File: config.mk
export PLATFORM = ihp-sg13g2
export DESIGN_NAME = scale_mux_bist
export DESIGN_NICKNAME = d
export VERILOG_FILES = /design/src/rtl/scale_mux_bist.sv
export SDC_FILE = /design/constraint.sdc
export NUM_CORES = 1
export LEC_CHECK = 0
export BUFFER_PORTS_ARGS = -buffer_cell sg13g2_buf_2
export CORE_AREA = 24 24 123 126
export DETAILED_ROUTE_END_ITERATION = 7
export DIE_AREA = 0 0 147 150
export PLACE_DENSITY = 0.41
export SYNTH_ARGS = -nofsm -noshare
export SYNTH_HDL_FRONTEND = slang
export SYNTH_SLANG_ARGS = --single-unit
File: constraint.sdc
create_clock -name i_clk -period 0.92 [get_ports i_clk]
set_input_delay 0.092 -clock i_clk [delete_from_list [all_inputs] [get_ports i_clk]]
set_output_delay 0.092 -clock i_clk [all_outputs]
set_load 0.005 [all_outputs]
File: src/rtl/scale_mux_bist.sv
// scale_mux_bist: exhaustive 8-vector self-test engine for the scale_mux; SCALE_MUX_BIST_STOP_ON_FAIL_EN ends the run at the first mismatch.
module scale_mux_bist #(
    parameter int WIDTH         = 8,
    parameter int SETTLE_CYCLES = 1
) (
    input  logic             i_clk,
    input  logic             i_rst,
    input  logic             i_start,
    input  logic [WIDTH-1:0] i_mux_out,
    output logic [WIDTH-1:0] o_in_a,
    output logic [WIDTH-1:0] o_in_b,
    output logic             o_sel_a,
    output logic             o_busy,
    output logic             o_done,
    output logic             o_pass,
    output logic [3:0]       o_err_cnt,
    output logic             o_fail_valid,
    output logic [2:0]       o_first_fail
);
    typedef enum logic [1:0] {IDLE, DRIVE, CHECK, DONE} state_t;
    state_t     state;
    logic [2:0] vec;
    logic [3:0] settle;
    logic       active;
    logic       mismatch;
    logic       last;
    assign active   = (state == DRIVE) || (state == CHECK);
    assign o_in_a   = active ? {WIDTH{vec[2]}} : '0;
    assign o_in_b   = active ? {WIDTH{vec[1]}} : '0;
    assign o_sel_a  = active & vec[0];
    // case inequality so X/Z from the mux counts as a failure in simulation
    assign mismatch = i_mux_out !== (vec[0] ? {WIDTH{vec[2]}} : {WIDTH{vec[1]}});
`ifdef SCALE_MUX_BIST_STOP_ON_FAIL_EN
    assign last = mismatch || (vec == 3'd7);
`else
    assign last = vec == 3'd7;
`endif
    always_ff @(posedge i_clk) begin
        if (i_rst) begin
            state        <= IDLE;
            vec          <= '0;
            settle       <= '0;
            o_busy       <= 1'b0;
            o_done       <= 1'b0;
            o_pass       <= 1'b0;
            o_err_cnt    <= '0;
            o_fail_valid <= 1'b0;
            o_first_fail <= '0;
        end else begin
            case (state)
                IDLE, DONE: begin
                    if (i_start) begin
                        state        <= DRIVE;
                        vec          <= '0;
                        settle       <= '0;
                        o_busy       <= 1'b1;
                        o_done       <= 1'b0;
                        o_pass       <= 1'b0;
                        o_err_cnt    <= '0;
                        o_fail_valid <= 1'b0;
                        o_first_fail <= '0;
                    end
                end
                DRIVE: begin
                    settle <= settle + 4'd1;
                    if (settle == 4'(SETTLE_CYCLES - 1))
                        state <= CHECK;
                end
                CHECK: begin
                    if (mismatch) begin
                        o_err_cnt <= o_err_cnt + 4'd1;
                        if (!o_fail_valid) begin
                            o_fail_valid <= 1'b1;
                            o_first_fail <= vec;
                        end
                    end
                    if (last) begin
                        state  <= DONE;
                        o_busy <= 1'b0;
                        o_done <= 1'b1;
                        o_pass <= !mismatch && (o_err_cnt == 4'd0);
                    end else begin
                        state  <= DRIVE;
                        vec    <= vec + 3'd1;
                        settle <= '0;
                    end
                end
                default: state <= IDLE;
            endcase
        end
    end
endmodule
==> flow_metrics.tcl <==
set metrics [dict create \
    status "complete, but fails checks" \
    violations "negative setup slack" \
    nets 254 \
    rr_worst_depth 4 \
    fp-row-count 26 \
    die_h_microns 150 \
    drt_iter0_markers 35 \
    total_power_mw 1.88 \
    maxCapViolations 0 \
    metal3_usage_pct 6.01 \
    ys.warnings.count 1 \
    start_kind "flip-flop" \
    cts_tree "built" \
    die_w_microns 147 \
    critPathCaptureType "flip-flop" \
    grt_max_degree 9 \
    leakagePower_nw 416 \
    drt.antenna.violating_nets 0 \
    n_tap_cell 0 \
    yosysSeqAreaShare_pct 40.8 \
    path_clk_slew_ns 0.04 \
    htree_levels 2 \
    critPathMaxFanout 8 \
    stdcell_area_sq_um 3280 \
    track_usage_pct 3.49 \
    utilization_pct 33.8 \
    tightest_slew_ns 0.203 \
    synth_most_common_cell "dfrbpq_1" \
    gp_congestion 0.570 \
    yosysUniqueCellTypes 34 \
    final_layout_size_suffix_gt1_share_pct 32.4 \
    fin_skew_ns 0.00180 \
    r2r-end "o_pass$_SDFFE_PP0P_" \
    cts_buffers 5 \
    drt-wirelength-per-cell_microns 22.8 \
    worstReg2RegStart "vec[0]$_SDFFE_PP0P_" \
    finalCritPeriodShare_pct 107 \
    r2r_slack_ns -0.06 \
    crit_arrival_ns 1.04 \
    grt_pass1_wl_microns 8440 \
    hpwl_microns 4390 \
    grtUsagemetal4_pct 0 \
    critPathKind "flip-flop to flip-flop" \
    antenna_found_initial 0 \
    hold_end "o_err_cnt[1]$_SDFFE_PP0P_" \
    syn-mean-instance-area_sq_um 15.3 \
    relSlewSlack_pct 91.9 \
    hp-class "input pin to flip-flop" \
    grt_overflow 0 \
    portBuffers 38 \
    start_util_pct 24.7 \
    synth_area_sq_um 2400 \
    synth-seq-cells 20 \
    placed_area_sq_um 2930 \
    synthTopCellsByCount "dfrbpq_1, buf_1, nand3_1, nor2_1" \
    p_per_area_nw_per_um2 574 \
    synth_area_leaders "dfrbpq_1, nand3_1, buf_8" \
    drcViolationCount 0 \
    synthCells 157 \
    report.final.slew_viol_count 0 \
    num_vias 1298 \
    grt_pass1_vias 1339 \
    timing.fmax_ghz 1.02 \
    setup_violations 29 \
    yosysTopAreaCell "dfrbpq_1" \
    top_usage_layer "Metal2" \
    min_from "i_rst" \
    whs_path_depth 2 \
    cp.required_ns 0.98 \
    fin_ws_ns -0.0649 \
    cts-root-buf "buf_4" \
    period_minus_slack_ns 0.985 \
    pin_count 39 \
    cts_sinks 20 \
    diodes 0 \
    dr.pass1.iters 5 \
    drt-vias-per-instance 5.39 \
    synth_top_area_share_pct 40.8 \
    use_metal2_pct 8.18 \
    synthFlopType "dfrbpq_1" \
    peakVddDrop_mv 3.27 \
    coreArea_sq_um 9720 \
    syn2layout_area_growth_pct 36.8 \
    fin_tns_setup_ns -1.04 \
    drv_fanout 0 \
    pre_cts_ws_ns -0.101 \
    wl_microns 5500 \
    rsz0062_at_grt "true" \
    die_area_sq_um 22100 \
    clockBufferDepth 2 \
    clk_latency_ns 0.19 \
    hold_violations 0 \
]
## worst max path at each step
| stage | from | end | slack [ns] | cells after the start |
|---|---|---|---|---|
| global route | state[0]$_SDFFE_PP0P_ | o_done$_SDFFE_PP0P_ | -0.13 | 8 |
| CTS | vec[0]$_SDFFE_PP0P_ | o_pass$_SDFFE_PP0P_ | -0.1 | 4 |
| floorplan | vec[0]$_SDFFE_PP0P_ | o_err_cnt[0]$_SDFFE_PP0P_ | -0.04 | 6 |
| detailed placement | i_mux_out[7] | o_pass$_SDFFE_PP0P_ | -0.10 | 6 |
| global placement | i_mux_out[3] | o_pass$_SDFFE_PP0P_ | -0.12 | 6 |
| finish | vec[0]$_SDFFE_PP0P_ | o_pass$_SDFFE_PP0P_ | -0.06 | 4 |
## cell families (layout without fill, tap and decap cells)
| group | count (synthesis) | count (layout) | synth area share (%) |
|---|---|---|---|
| AO/OA/AOI/OAI | 32 | 32 | 14.1 |
| XOR/XNOR | 3 | 3 | 1.82 |
| buffers and inverters | 27 | 92 | 13.0 |
| flip-flops | 20 | 20 | 40.8 |
| multiplexers | 3 | 3 | 2.42 |
| other | 1 | 20 | 0.303 |
| AND/OR/NAND/NOR | 71 | 71 | 27.5 |
## what timing repair did
| action | CTS | global route |
|---|---|---|
| endpoints found under the setup margin | 35 | 35 |
| hold buffers | 0 | 0 |
| pin swaps | 11 | 5 |
| resized for setup | 19 | 9 |
| hold endpoints to repair | 0 | 0 |
| setup buffers | 3 | 4 |
| cloned | 0 | 0 |
## power breakdown
part / switching (mW) / internal, mW
registers: 0.0146 / 1.21
clock network: 0.194 / 0.200
logic: 0.138 / 0.121
## per-layer routing
metal | vias to the layer above | wire length [microns]
Metal5 | - | 0
Metal4 | 0 | 15
Metal3 | 10 | 2660
Metal2 | 580 | 2820
Metal1 | 708 | -
## layout by cell type (no fill, tap or decap), types with 5 or more instances in the layout
cell	count
buf_8	15
buf_1	27
nand2_1	5
buf_2	38
nand3_1	14
dfrbpq_1	16
nor2b_1	6
o21ai_1	10
nor2_1	12
tiehi	20
a21oi_1	10
inv_1	6
buf_4	6
## flip-flops by register name, summed over array words and instances (netlist names)
name and cells:
o_done 1, state 2, o_busy 1, o_fail_valid 1, o_err_cnt 4, o_first_fail 3
settle 4, vec 3, o_pass 1
## stage by stage
step	std cells	hold slack, ns
after floorplan	176	0.254
after global placement	229	0.279
after detailed placement	229	0.274
after CTS	237	0.0719
after global routing	241	0.0742
final	241	0.0731
## worst max-delay path, cell delays in order (launching register included)
cell      delay, ns
dfrbpq_2       0.19
mux2_2         0.21
mux2_2         0.22
nand3b_1       0.14
o21ai_1        0.10
## final cells by class
class                   count  area, sq um
repair buffers             81          909
tie cells                  20          145
clock buffers               5         72.6
inverters                   6         32.7
flip-flops and latches     20          987
multi-input cells         109         1130
fillers                   663         6440
Note: power is estimated with default switching activity, not from simulation.
